==> config.mk <==
export PLATFORM = asap7
export DESIGN_NAME = i2c_regfile_ctrl
export DESIGN_NICKNAME = d
export VERILOG_FILES = /design/src/rtl/i2c_regfile_ctrl.sv
export SDC_FILE = /design/constraint.sdc
export NUM_CORES = 1
export LEC_CHECK = 0
export ABC_AREA = 1
export BUFFER_PORTS_ARGS = -buffer_cell BUFx2_ASAP7_75t_R
export CORE_UTILIZATION = 25
export CORNER = WC
export CTS_BUF_LIST = BUFx16f_ASAP7_75t_R
export CTS_CLUSTER_SIZE = 40
export DETAILED_ROUTE_END_ITERATION = 8
export HOLD_SLACK_MARGIN = 10.0
export PLACE_DENSITY = 0.53
export REMOVE_ABC_BUFFERS = 1
export SYNTH_ARGS = -nofsm -noshare
export SYNTH_HDL_FRONTEND = slang
export SYNTH_SLANG_ARGS = --single-unit
==> constraint.sdc <==
# times in ps, capacitances in fF
create_clock -name clk -period 860 [get_ports clk]
set_clock_uncertainty 15 [all_clocks]
set_input_delay 86 -clock clk [delete_from_list [all_inputs] [get_ports clk]]
set_output_delay 86 -clock clk [all_outputs]
set_load 1 [all_outputs]
==> src/rtl/i2c_regfile_ctrl.sv <==
// I2C-accessible 16 x 8-bit register file with a local request/ack port and a shared pointer.
// Optional I2C write lock on reg[15] bit 0 enabled by macro I2C_REGFILE_WRITE_PROTECT_EN.
module i2c_regfile_ctrl #(
  parameter int NUM_REGS = 16
) (
  input  logic       clk,
  input  logic       rst,
  input  logic       i2c_read_req,
  output logic [7:0] i2c_data_to_master,
  input  logic       i2c_data_valid,
  input  logic [7:0] i2c_data_from_master,
  input  logic [7:0] i2c_write_cycle_count,
  input  logic       loc_req,
  input  logic       loc_we,
  input  logic [3:0] loc_addr,
  input  logic [7:0] loc_wdata,
  output logic [7:0] loc_rdata,
  output logic       loc_ack,
  output logic [3:0] ptr
);

  typedef enum logic [1:0] {
    ARB_IDLE = 2'd0,
    ARB_LOC  = 2'd1,
    ARB_ACK  = 2'd2
  } arb_state_t;

  arb_state_t state_r;
  arb_state_t state_next_s;

  logic [7:0] regs_r [NUM_REGS];
  logic [3:0] ptr_r;
  logic [3:0] ptr_next_s;
  logic       evt_r;
  logic [7:0] loc_rdata_r;
  logic       loc_ack_r;

  logic       load_s;
  logic       i2c_wr_s;
  logic       i2c_wr_en_s;
  logic       lock_drop_s;
  logic       loc_go_s;
  logic       loc_wr_s;
  logic       loc_rd_s;

  // The master byte is only stable one cycle after its valid strobe.
  always_ff @(posedge clk) begin
    if (rst) begin
      evt_r <= 1'b0;
    end else begin
      evt_r <= i2c_data_valid;
    end
  end

  assign load_s   = evt_r && (i2c_write_cycle_count == 8'd1);
  assign i2c_wr_s = evt_r && (i2c_write_cycle_count >= 8'd2);

`ifdef I2C_REGFILE_WRITE_PROTECT_EN
  assign lock_drop_s = regs_r[15][0] && !ptr_r[3];
`else
  assign lock_drop_s = 1'b0;
`endif

  // A dropped (locked) I2C write still counts as a collision and still moves the pointer.
  assign i2c_wr_en_s = i2c_wr_s && !lock_drop_s;

  // Pointer priority: load, then one increment for a write or a read.
  always_comb begin
    if (load_s) begin
      ptr_next_s = i2c_data_from_master[3:0];
    end else if (i2c_wr_s || i2c_read_req) begin
      ptr_next_s = ptr_r + 4'd1;
    end else begin
      ptr_next_s = ptr_r;
    end
  end

  // Arbiter state register.
  always_ff @(posedge clk) begin
    if (rst) begin
      state_r <= ARB_IDLE;
    end else begin
      state_r <= state_next_s;
    end
  end

  // Arbiter next-state logic.
  always_comb begin
    state_next_s = state_r;
    case (state_r)
      ARB_IDLE: begin
        if (loc_req && !i2c_wr_s) begin
          state_next_s = ARB_LOC;
        end else begin
          state_next_s = ARB_IDLE;
        end
      end
      ARB_LOC: begin
        if (!i2c_wr_s) begin
          state_next_s = ARB_ACK;
        end else begin
          state_next_s = ARB_LOC;
        end
      end
      ARB_ACK: state_next_s = ARB_IDLE;
      default: state_next_s = ARB_IDLE;
    endcase
  end

  // Arbiter outputs: the local access proceeds only when no I2C write owns this edge.
  always_comb begin
    loc_go_s = 1'b0;
    case (state_r)
      ARB_IDLE: loc_go_s = 1'b0;
      ARB_LOC:  loc_go_s = !i2c_wr_s;
      ARB_ACK:  loc_go_s = 1'b0;
      default:  loc_go_s = 1'b0;
    endcase
  end

  assign loc_wr_s = loc_go_s && loc_we;
  assign loc_rd_s = loc_go_s && !loc_we;

  // Register file, pointer and local response registers.
  always_ff @(posedge clk) begin
    if (rst) begin
      for (int i = 0; i < NUM_REGS; i++) begin
        regs_r[i] <= 8'h00;
      end
      ptr_r       <= 4'd0;
      loc_rdata_r <= 8'h00;
      loc_ack_r   <= 1'b0;
    end else begin
      if (i2c_wr_en_s) begin
        regs_r[ptr_r] <= i2c_data_from_master;
      end else if (loc_wr_s) begin
        regs_r[loc_addr] <= loc_wdata;
      end
      if (loc_rd_s) begin
        loc_rdata_r <= regs_r[loc_addr];
      end
      ptr_r     <= ptr_next_s;
      loc_ack_r <= loc_go_s;
    end
  end

  assign i2c_data_to_master = regs_r[ptr_r];
  assign loc_rdata          = loc_rdata_r;
  assign loc_ack            = loc_ack_r;
  assign ptr                = ptr_r;

endmodule

==> results of run 1 <==
## final timing paths
check	to	cells past startpoint	slack, ps
max	i2c_data_to_master[1]	8	105
min	evt_r	2	19
max reg2reg	regs_r[11][3]	9	224
min reg2reg	regs_r[7][5]	1	65
## layer usage
metal | global-route usage | wire length [µm]
M2 | 0.165 | 1560
M3 | 0.140 | 1880
M4 | 0.0177 | 298
M5 | 0.0156 | 77
M6 | 0 | 0
M7 | 0 | 0
## area by class of cell
class	instances	area share
clock buffer	22	0.0472
clock inverter	10	0.00458
inverter	33	0.0106
multi-input combinational	753	0.567
sequential	148	0.289
tap	174	0.0339
timing repair buffer	89	0.0480
## kinds of logic (layout without fill, tap and decap cells)
group | after synthesis | count (layout) | share of synthesized area
compound gates | 477 | 477 | 0.356
simple gates | 276 | 276 | 0.247
flops | 148 | 148 | 0.307
buf+inv | 137 | 154 | 0.0904
## flip-flops by register name, indices dropped and copies added (netlist names), named ones only
register / flops
regs_r: 128
loc_rdata: 8
ptr: 4
state_r: 2
evt_r: 1
loc_ack: 1
## cell usage after synthesis, drive strengths merged
library cell	n
AND2	30
AND3	19
AND4	2
AO21	195
AO32	8
AOI21	82
AOI211	1
AOI22	4
AOI221	1
BUF	104
DFFHQN	148
INV	33
NAND2	26
NAND3	131
NOR2	34
NOR3	1
OA21	21
OA211	1
OA22	4
OA31	1
OAI21	159
OR2	1
OR3	32
## where the power goes
group	internal (µW)	switching (µW)
clock network	139	76.3
registers	166	2.77
logic	29.7	54.6
## through the flow
stage | hold WS [ps] | instances
global placement | 65.2 | 1197
floorplan | 63.9 | 934
finish | 18.6 | 1229
CTS | 10.1 | 1229
detailed placement | 65.6 | 1197
global route | 14.2 | 1229
==> flow_metrics.env, run 1 <==
export IMPL_status="finished clean"
export IMPL_cts_tree="done"
export IMPL_path_clk_slew_ps=17
export IMPL_yosys_top_cells_area="DFFHQNx1 (31%), NAND3x1 (15%), OAI21x1 (13%)"
export IMPL_slew_violations=0
export IMPL_cp_required_ps=759
export IMPL_cellLeakagePower_uw=1.79
export IMPL_worstHoldStart="i2c_data_valid"
export IMPL_core_area_um2=556
export IMPL_fin_crit_sh=0.878
export IMPL_drive_gt1_frac=0.188
export IMPL_final_cell_mix="AO21x1 (195), OAI21x1 (159), DFFHQNx1 (146), NAND3x1 (130), AOI21x1 (82)"
export IMPL_layout_nets=1076
export IMPL_crit_path_max_incr_delay_ps=144
export IMPL_dr_total_vias=10250
export IMPL_fmax_mhz=1320
export IMPL_globalRoute_totalOverflow=0
export IMPL_vdd_drop_max_v=0.00173
export IMPL_io_buffers=54
export IMPL_first_global_vias=9068
export IMPL_p_per_area_nw_per_um2=3140
export IMPL_wl_per_cell_um=3.10
export IMPL_yosys_area_top_type_share=0.307
export IMPL_yosysSeqAreaShare=0.307
export IMPL_ios=55
export IMPL_vias_per_cell=8.34
export IMPL_area_growth_pct=6.33
export IMPL_synth_cell_types=34
export IMPL_tightest_slew_ps=269
export IMPL_postCtsHoldBufs=0
export IMPL_diodes=0
export IMPL_drt_iter0_markers=174
export IMPL_multi_input_area_um2=84.8
export IMPL_start_util=0.253
export IMPL_fillers=2407
export IMPL_place_area_um2=142
export IMPL_syn_inst=1038
export IMPL_fin_ws_ps=105
export IMPL_slowest_stage="DFFHQNx2"
export IMPL_rows=87
export IMPL_routed_wl_um=3810
export IMPL_max_slew_margin=0.160
export IMPL_register_area_um2=43.2
export IMPL_final_common_cell="AO21x1"
export IMPL_drtAntennaViolNets=0
export IMPL_yosys_area_top_type="DFFHQNx1"
export IMPL_cts_resized=0
export IMPL_maxCapViolCount=0
export IMPL_finish_instance_area_um2=150
export IMPL_critical_path_class="reg -> out"
export IMPL_clock_latency_ps=86
export IMPL_hpwl_um=2550
export IMPL_grt_usage=0.0698
export IMPL_yosys_register_bits=148
export IMPL_place_ws_ps=170
export IMPL_critPathTopFamily="buffers and inverters"
export IMPL_dr_pass1_iters=4
export IMPL_syn_area_per_cell_um2=0.136
export IMPL_path_cells="INVx2 > BUFx2 > AO21x1 > AO21x1 > AND3x1 > NOR2x1 > AO32x1 > BUFx2"
export IMPL_final_core_util=0.269
export IMPL_tns_ps=0
export IMPL_grt_max_degree=63
export IMPL_yosysWarnings=1
export IMPL_root_buffer="BUFx16f"
export IMPL_worstReg2RegStart="evt_r"
export IMPL_cp_end_kind="output pin"
export IMPL_numCtsBuffers=17
export IMPL_netlist_area_um2=141
export IMPL_path_max_fanout=26
export IMPL_power_uw=470
export IMPL_die_w_um=25.7
export IMPL_cts_buffer_depth=2
export IMPL_dieHeight_um=25.7
export IMPL_setup_violations=0
export IMPL_h_tree_depth=4
export IMPL_post_route_drc_count=0
export IMPL_grt_setup_unrepaired="false"
export IMPL_gp_congestion=0.571
export IMPL_min_path_type="in -> reg"
export IMPL_hold_viol=0
export IMPL_critPathLaunchType="flop"
export IMPL_numClockSinks=148
export IMPL_crit_arrival_ps=654
export IMPL_post_cts_setup_buffers=0
export IMPL_path_buf_inv=3
export IMPL_period_minus_slack_ps=755
export IMPL_grt_first_pass_wirelength_um=5630
export IMPL_die_area_um2=662
Note: power is estimated with default switching activity, not from simulation.
==> run 2, diff against run 1 <==
CORE_ASPECT_RATIO = 0.7   (was default)
CTS_CLUSTER_DIAMETER = 40   (was default)
==> run 2 against run 1 <==
Register-to-register slack got worse by 19 ps. Cell count rose by 0.57%. Design area fell by 0.68%. Routed wire length rose by 5.8%. Global-route usage rose by 0.36 points. Sequential share of layout area rose by 0.20 points. Die area rose by 0.23%. Sequential cell count did not move. Fmax rose by 0.67%. Critical endpoint is now i2c_data_to_master[2].
==> flow_metrics.env, run 2 (synthesized netlist as in run 1, its figures left out) <==
export IMPL_status="finished clean"
export IMPL_cts_resized=0
export IMPL_final_common_cell="AO21x1"
export IMPL_power_uw=449
export IMPL_grt_usage=0.0734
export IMPL_path_max_fanout=23
export IMPL_tns_ps=0
export IMPL_vias_per_cell=8.45
export IMPL_path_clk_slew_ps=18
export IMPL_diodes=0
export IMPL_grt_first_pass_wirelength_um=5830
export IMPL_slowest_stage="DFFHQNx3"
export IMPL_hold_viol=0
export IMPL_die_w_um=30.4
export IMPL_final_cell_mix="AO21x1 (195), OAI21x1 (159), DFFHQNx1 (146), NAND3x1 (130), AOI21x1 (82)"
export IMPL_max_slew_margin=0.178
export IMPL_clock_latency_ps=87
export IMPL_cellLeakagePower_uw=1.76
export IMPL_hold_slack_ps=18.8
export IMPL_start_util=0.252
export IMPL_post_cts_setup_buffers=0
export IMPL_whs_path_depth=2
export IMPL_numCtsBuffers=17
export IMPL_cp_required_ps=759
export IMPL_cts_buffer_depth=2
export IMPL_rows=73
export IMPL_path_cells="INVx3 > BUFx3 > AO21x1 > AO21x1 > AND3x1 > NOR2x1 > AO32x1 > BUFx2"
export IMPL_globalRoute_totalOverflow=0
export IMPL_root_buffer="BUFx16f"
export IMPL_dr_total_vias=10441
export IMPL_critPathLaunchType="flop"
export IMPL_io_buffers=54
export IMPL_largest_reg_flops=128
export IMPL_maxCapViolCount=0
export IMPL_wl_per_cell_um=3.26
export IMPL_fin_ws_ps=110
export IMPL_core_area_um2=558
export IMPL_routed_wl_um=4030
export IMPL_fmax_mhz=1330
export IMPL_numClockSinks=148
export IMPL_min_path_type="in -> reg"
export IMPL_fin_crit_sh=0.873
export IMPL_largest_register="regs_r"
export IMPL_dieHeight_um=21.9
export IMPL_place_ws_ps=178
export IMPL_layout_nets=1074
export IMPL_setup_violations=0
export IMPL_ios=55
export IMPL_crit_path_max_incr_delay_ps=156
export IMPL_tightest_slew_ps=263
export IMPL_area_growth_pct=5.61
export IMPL_fillers=2383
export IMPL_path_buf_inv=3
export IMPL_period_minus_slack_ps=750
export IMPL_first_global_vias=9126
export IMPL_post_route_drc_count=0
export IMPL_r2r_cells=9
export IMPL_cts_tree="done"
export IMPL_postCtsHoldBufs=0
export IMPL_final_core_util=0.266
export IMPL_crit_arrival_ps=649
export IMPL_slew_violations=0
export IMPL_die_area_um2=663
export IMPL_hpwl_um=2730
export IMPL_drive_gt1_frac=0.186
export IMPL_grt_max_degree=48
export IMPL_grt_setup_unrepaired="false"
export IMPL_vdd_drop_max_v=0.00180
export IMPL_drtAntennaViolNets=0
export IMPL_drt_iter0_markers=166
export IMPL_worst_path_stages=8
export IMPL_cp_end_kind="output pin"
export IMPL_gp_congestion=0.588
export IMPL_dr_pass1_iters=4
export IMPL_critical_path_class="reg -> out"
export IMPL_h_tree_depth=4
export IMPL_critPathTopFamily="buffers and inverters"
export IMPL_p_per_area_nw_per_um2=3020
export IMPL_crit_top_cell="AO21x1"
## run 2: cell types whose count changed in the layout (fill, tap and decap cells not counted)
| cell | change |
|---|---|
| BUFx16f | -4 |
| BUFx6f | -5 |
| BUFx3 | +5 |
| INVx3 | +2 |
| BUFx5 | +2 |
| INVx5 | +2 |
| BUFx2 | -4 |
## run 2: routing by layer
| metal | vias up | wire length, µm | GRT usage |
|---|---|---|---|
| M7 | - | 2 | 0.000422 |
| M6 | 2 | 0 | 0 |
| M5 | 2 | 83 | 0.0158 |
| M4 | 81 | 434 | 0.0220 |
| M3 | 701 | 1710 | 0.126 |
| M2 | 5971 | 1800 | 0.196 |
| M1 | 3684 | - | - |
## run 2: final timing paths
kind / slack (ps) / from / end
worst min register to register: 66 / regs_r[7][1] / regs_r[7][1]
worst max register to register: 205 / evt_r / regs_r[4][0]
worst max-delay path: 110 / flop / i2c_data_to_master[2]
worst min-delay path: 19 / i2c_data_valid / evt_r
## run 2: stage by stage
stage                     instances  cell area, µm²
after global placement         1204             142
after CTS                      1236             149
final                          1236             149
after detailed placement       1204             142
after floorplan                 934             130
after global routing           1236             149
## run 2: report_power, final
part,leakage [µW],internal (µW),switching [µW]
clock,0.143,117,76.3
combinational,1.24,29.7,55.5
sequential,0.377,166,2.99
total,1.76,312,135
## run 2: final cells by class
class	instances	area, µm²	share of cell area
sequential	148	43.2	0.291
timing repair buffer	87	6.84	0.0460
multi-input combinational	753	84.8	0.571
clock inverter	14	1.04	0.00697
clock buffer	18	5.77	0.0389
inverter	33	1.59	0.0107
tap	183	5.34	0.0359
==> run 3, diff against run 2 <==
ABC_AREA = default   (was 1)
==> run 3 against run 2 <==
Combinational power is 29% lower. Design area is 2.8% lower. Via count is 3.4% higher. Clock power is 6% higher. Largest cell class unchanged.
==> flow_metrics.env, run 3 <==
export IMPL_dieHeight_um=21.6
export IMPL_intPower_uw=315
export IMPL_drtAntennaViolNets=0
export IMPL_placed_cells=1295
export IMPL_cp_required_ps=759
export IMPL_cellLeakagePower_uw=2.06
export IMPL_vias_per_cell=8.13
export IMPL_tightest_slew_ps=259
export IMPL_h_tree_depth=4
export IMPL_critPathTopFamily="compound AO/OA/AOI/OAI gates"
export IMPL_die_area_um2=647
export IMPL_grt_usage=0.0713
export IMPL_die_w_um=30.0
export IMPL_layout_nets=1168
export IMPL_grt_first_pass_wirelength_um=5520
export IMPL_path_max_fanout=48
export IMPL_ios=55
export IMPL_syn_area_per_cell_um2=0.118
export IMPL_synth_ff_type="DFFHQNx1"
export IMPL_netlist_area_um2=137
export IMPL_worstReg2RegStart="state_r[0]"
export IMPL_largest_register="regs_r"
export IMPL_root_buffer="BUFx16f"
export IMPL_min_path_type="in -> reg"
export IMPL_hpwl_um=2610
export IMPL_min_to="regs_r[7][5]"
export IMPL_r2r_setup_slack_ps=256
export IMPL_rows=72
export IMPL_m2Wirelength_um=1850
export IMPL_crit_path_max_incr_delay_ps=138
export IMPL_maxCapViolCount=0
export IMPL_globalRoute_totalOverflow=0
export IMPL_fin_cells=1328
export IMPL_clock_power_share=0.468
export IMPL_hold_viol=0
export IMPL_hold_slack_ps=29.3
export IMPL_wl_per_cell_um=2.90
export IMPL_crit_top_cell="OA211x2"
export IMPL_core_area_um2=543
export IMPL_critPathLaunchType="flop"
export IMPL_final_core_util=0.266
export IMPL_critical_path_class="reg -> out"
export IMPL_post_route_drc_count=0
export IMPL_vdd_drop_max_v=0.00122
export IMPL_yosys_area_top_type="DFFHQNx1"
export IMPL_status="finished clean"
export IMPL_gp_congestion=0.561
export IMPL_period_minus_slack_ps=706
export IMPL_routed_wl_um=3850
export IMPL_syn_inst=1156
export IMPL_place_area_um2=137
export IMPL_r2r_cells=6
export IMPL_fillers=2472
export IMPL_fin_crit_sh=0.821
export IMPL_whs_path_depth=3
export IMPL_start_util=0.252
export IMPL_area_growth_pct=5.57
export IMPL_setup_violations=0
export IMPL_fmax_mhz=1420
export IMPL_drive_gt1_frac=0.298
export IMPL_finish_instance_area_um2=145
export IMPL_numCtsBuffers=17
export IMPL_cts_resized=0
export IMPL_path_cells="BUFx5 > OA211x2 > OR3x1 > OA211x2 > AO21x1 > BUFx2"
export IMPL_path_clk_slew_ps=19
export IMPL_first_global_vias=9000
export IMPL_grt_max_degree=75
export IMPL_worst_path_stages=6
export IMPL_grt_setup_unrepaired="false"
export IMPL_switchingPower_uw=117
export IMPL_worstHoldStart="i2c_data_from_master[5]"
export IMPL_yosys_top_cells_area="DFFHQNx1 (32%), OA211x2 (10%), AO21x1 (9.0%)"
export IMPL_yosys_register_bits=148
export IMPL_numClockSinks=148
export IMPL_yosys_area_top_type_share=0.315
export IMPL_cts_tree="done"
export IMPL_m3WireLength_um=1540
export IMPL_yosysWarnings=1
export IMPL_synth_cell_types=25
export IMPL_largest_reg_flops=128
export IMPL_sw_frac_of_total=0.270
export IMPL_dr_total_vias=10797
export IMPL_synthArstFlopShare=0
export IMPL_final_cell_mix="DFFHQNx1 (146), AO21x1 (141), OA211x2 (123), NAND2x1 (112), INVx1 (107)"
export IMPL_max_slew_margin=0.189
export IMPL_yosysSeqAreaShare=0.315
export IMPL_clock_latency_ps=87
export IMPL_p_seq_frac=0.390
export IMPL_synth_common_cells="DFFHQNx1 (148), AO21x1 (141), OA211x2 (123)"
export IMPL_path_buf_inv=2
export IMPL_p_per_area_nw_per_um2=3010
export IMPL_crit_arrival_ps=605
export IMPL_dr_pass1_iters=4
export IMPL_slowest_stage="DFFHQNx3"
export IMPL_slew_violations=0
export IMPL_wl_m4_um=393
export IMPL_io_buffers=54
export IMPL_final_common_cell="DFFHQNx1"
export IMPL_drt_iter0_markers=328
export IMPL_p_comb_frac=0.142
export IMPL_reg2reg_to="regs_r[10][7]"
export IMPL_cp_end_kind="output pin"
export IMPL_diodes=0
export IMPL_cts_buffer_depth=2
export IMPL_power_uw=435
export IMPL_synth_most_common_cell="DFFHQNx1"
## run 3: changes by cell type after synthesis, sizes merged, moves of 8 or more
cell and change:
AND3 +27, OA211 +122, OR3 +36, OAI21 -54, BUF +13, OA21 +78
AND2 -28, NAND2 +87, INV +75, OR4 +27, NAND3 -131, AOI21 -69
AO21 -54, AO32 -8
## run 3: worst max-delay path by stage
stage,endpoint,slack (ps)
detailed placement,regs_r[10][7],184
CTS,i2c_data_to_master[4],160
floorplan,i2c_data_to_master[0],-134
global route,i2c_data_to_master[6],141
finish,i2c_data_to_master[6],154
global placement,regs_r[10][7],191
## run 3: timing repair
action / in CTS / in global routing
endpoints found under the hold margin: 0 / 1
hold buffers: 0 / 1
setup buffers: 0 / 0
## run 3: final cells by class
class,instances,area [µm²],share of cell area
Clock buffer,19,6.09,0.0422
Clock inverter,13,1.55,0.0107
Inverter,108,4.75,0.0329
Multi-Input combinational cell,783,77.8,0.538
Sequential cell,148,43.2,0.299
Tap cell,181,5.28,0.0365
Timing Repair Buffer,76,5.88,0.0407
## run 3: power by group through the flow
| stage | clock [µW] | combinational [µW] | sequential [µW] |
|---|---|---|---|
| 6_report | 204 | 61.6 | 170 |
| 5_1_grt | 212 | 64.4 | 170 |
| 4_1_cts | 205 | 61.3 | 170 |
| 3_5_place_dp | 0 | 61.1 | 174 |
| 3_3_place_gp | 0 | 60.8 | 174 |
| 2_1_floorplan | 0 | 38.7 | 177 |
## run 3: worst reg2reg max path, delay by kind of cell (launching register included)
| family | cells | stage delay, ps |
|---|---|---|
| compound gates | 3 | 231 |
| buf+inv | 2 | 103 |
| flops | 1 | 97 |
| simple gates | 1 | 134 |
## run 3: stage by stage
stage,setup TNS [ps],worst slack (ps)
after floorplan,-1053,-134
after global placement,0,191
after detailed placement,0,184
after CTS,0,160
after global routing,0,141
final,0,154
## run 3: kinds of logic (layout without fill, tap and decap cells)
kind of cell,Yosys count,in the layout,synth area share
XOR/XNOR,2,2,0.00234
AO/OA/AOI/OAI,483,483,0.372
flip-flops,148,148,0.315
AND/OR/NAND/NOR,298,298,0.194
buffers and inverters,225,216,0.117
## run 3: layer usage
layer	share of wire	up-vias	global-route usage
M7	0	-	0
M6	0	0	0
M5	0.017	0	0.0131
M4	0.10	67	0.0215
M3	0.40	673	0.116
M2	0.48	6067	0.199
M1	-	3990	-
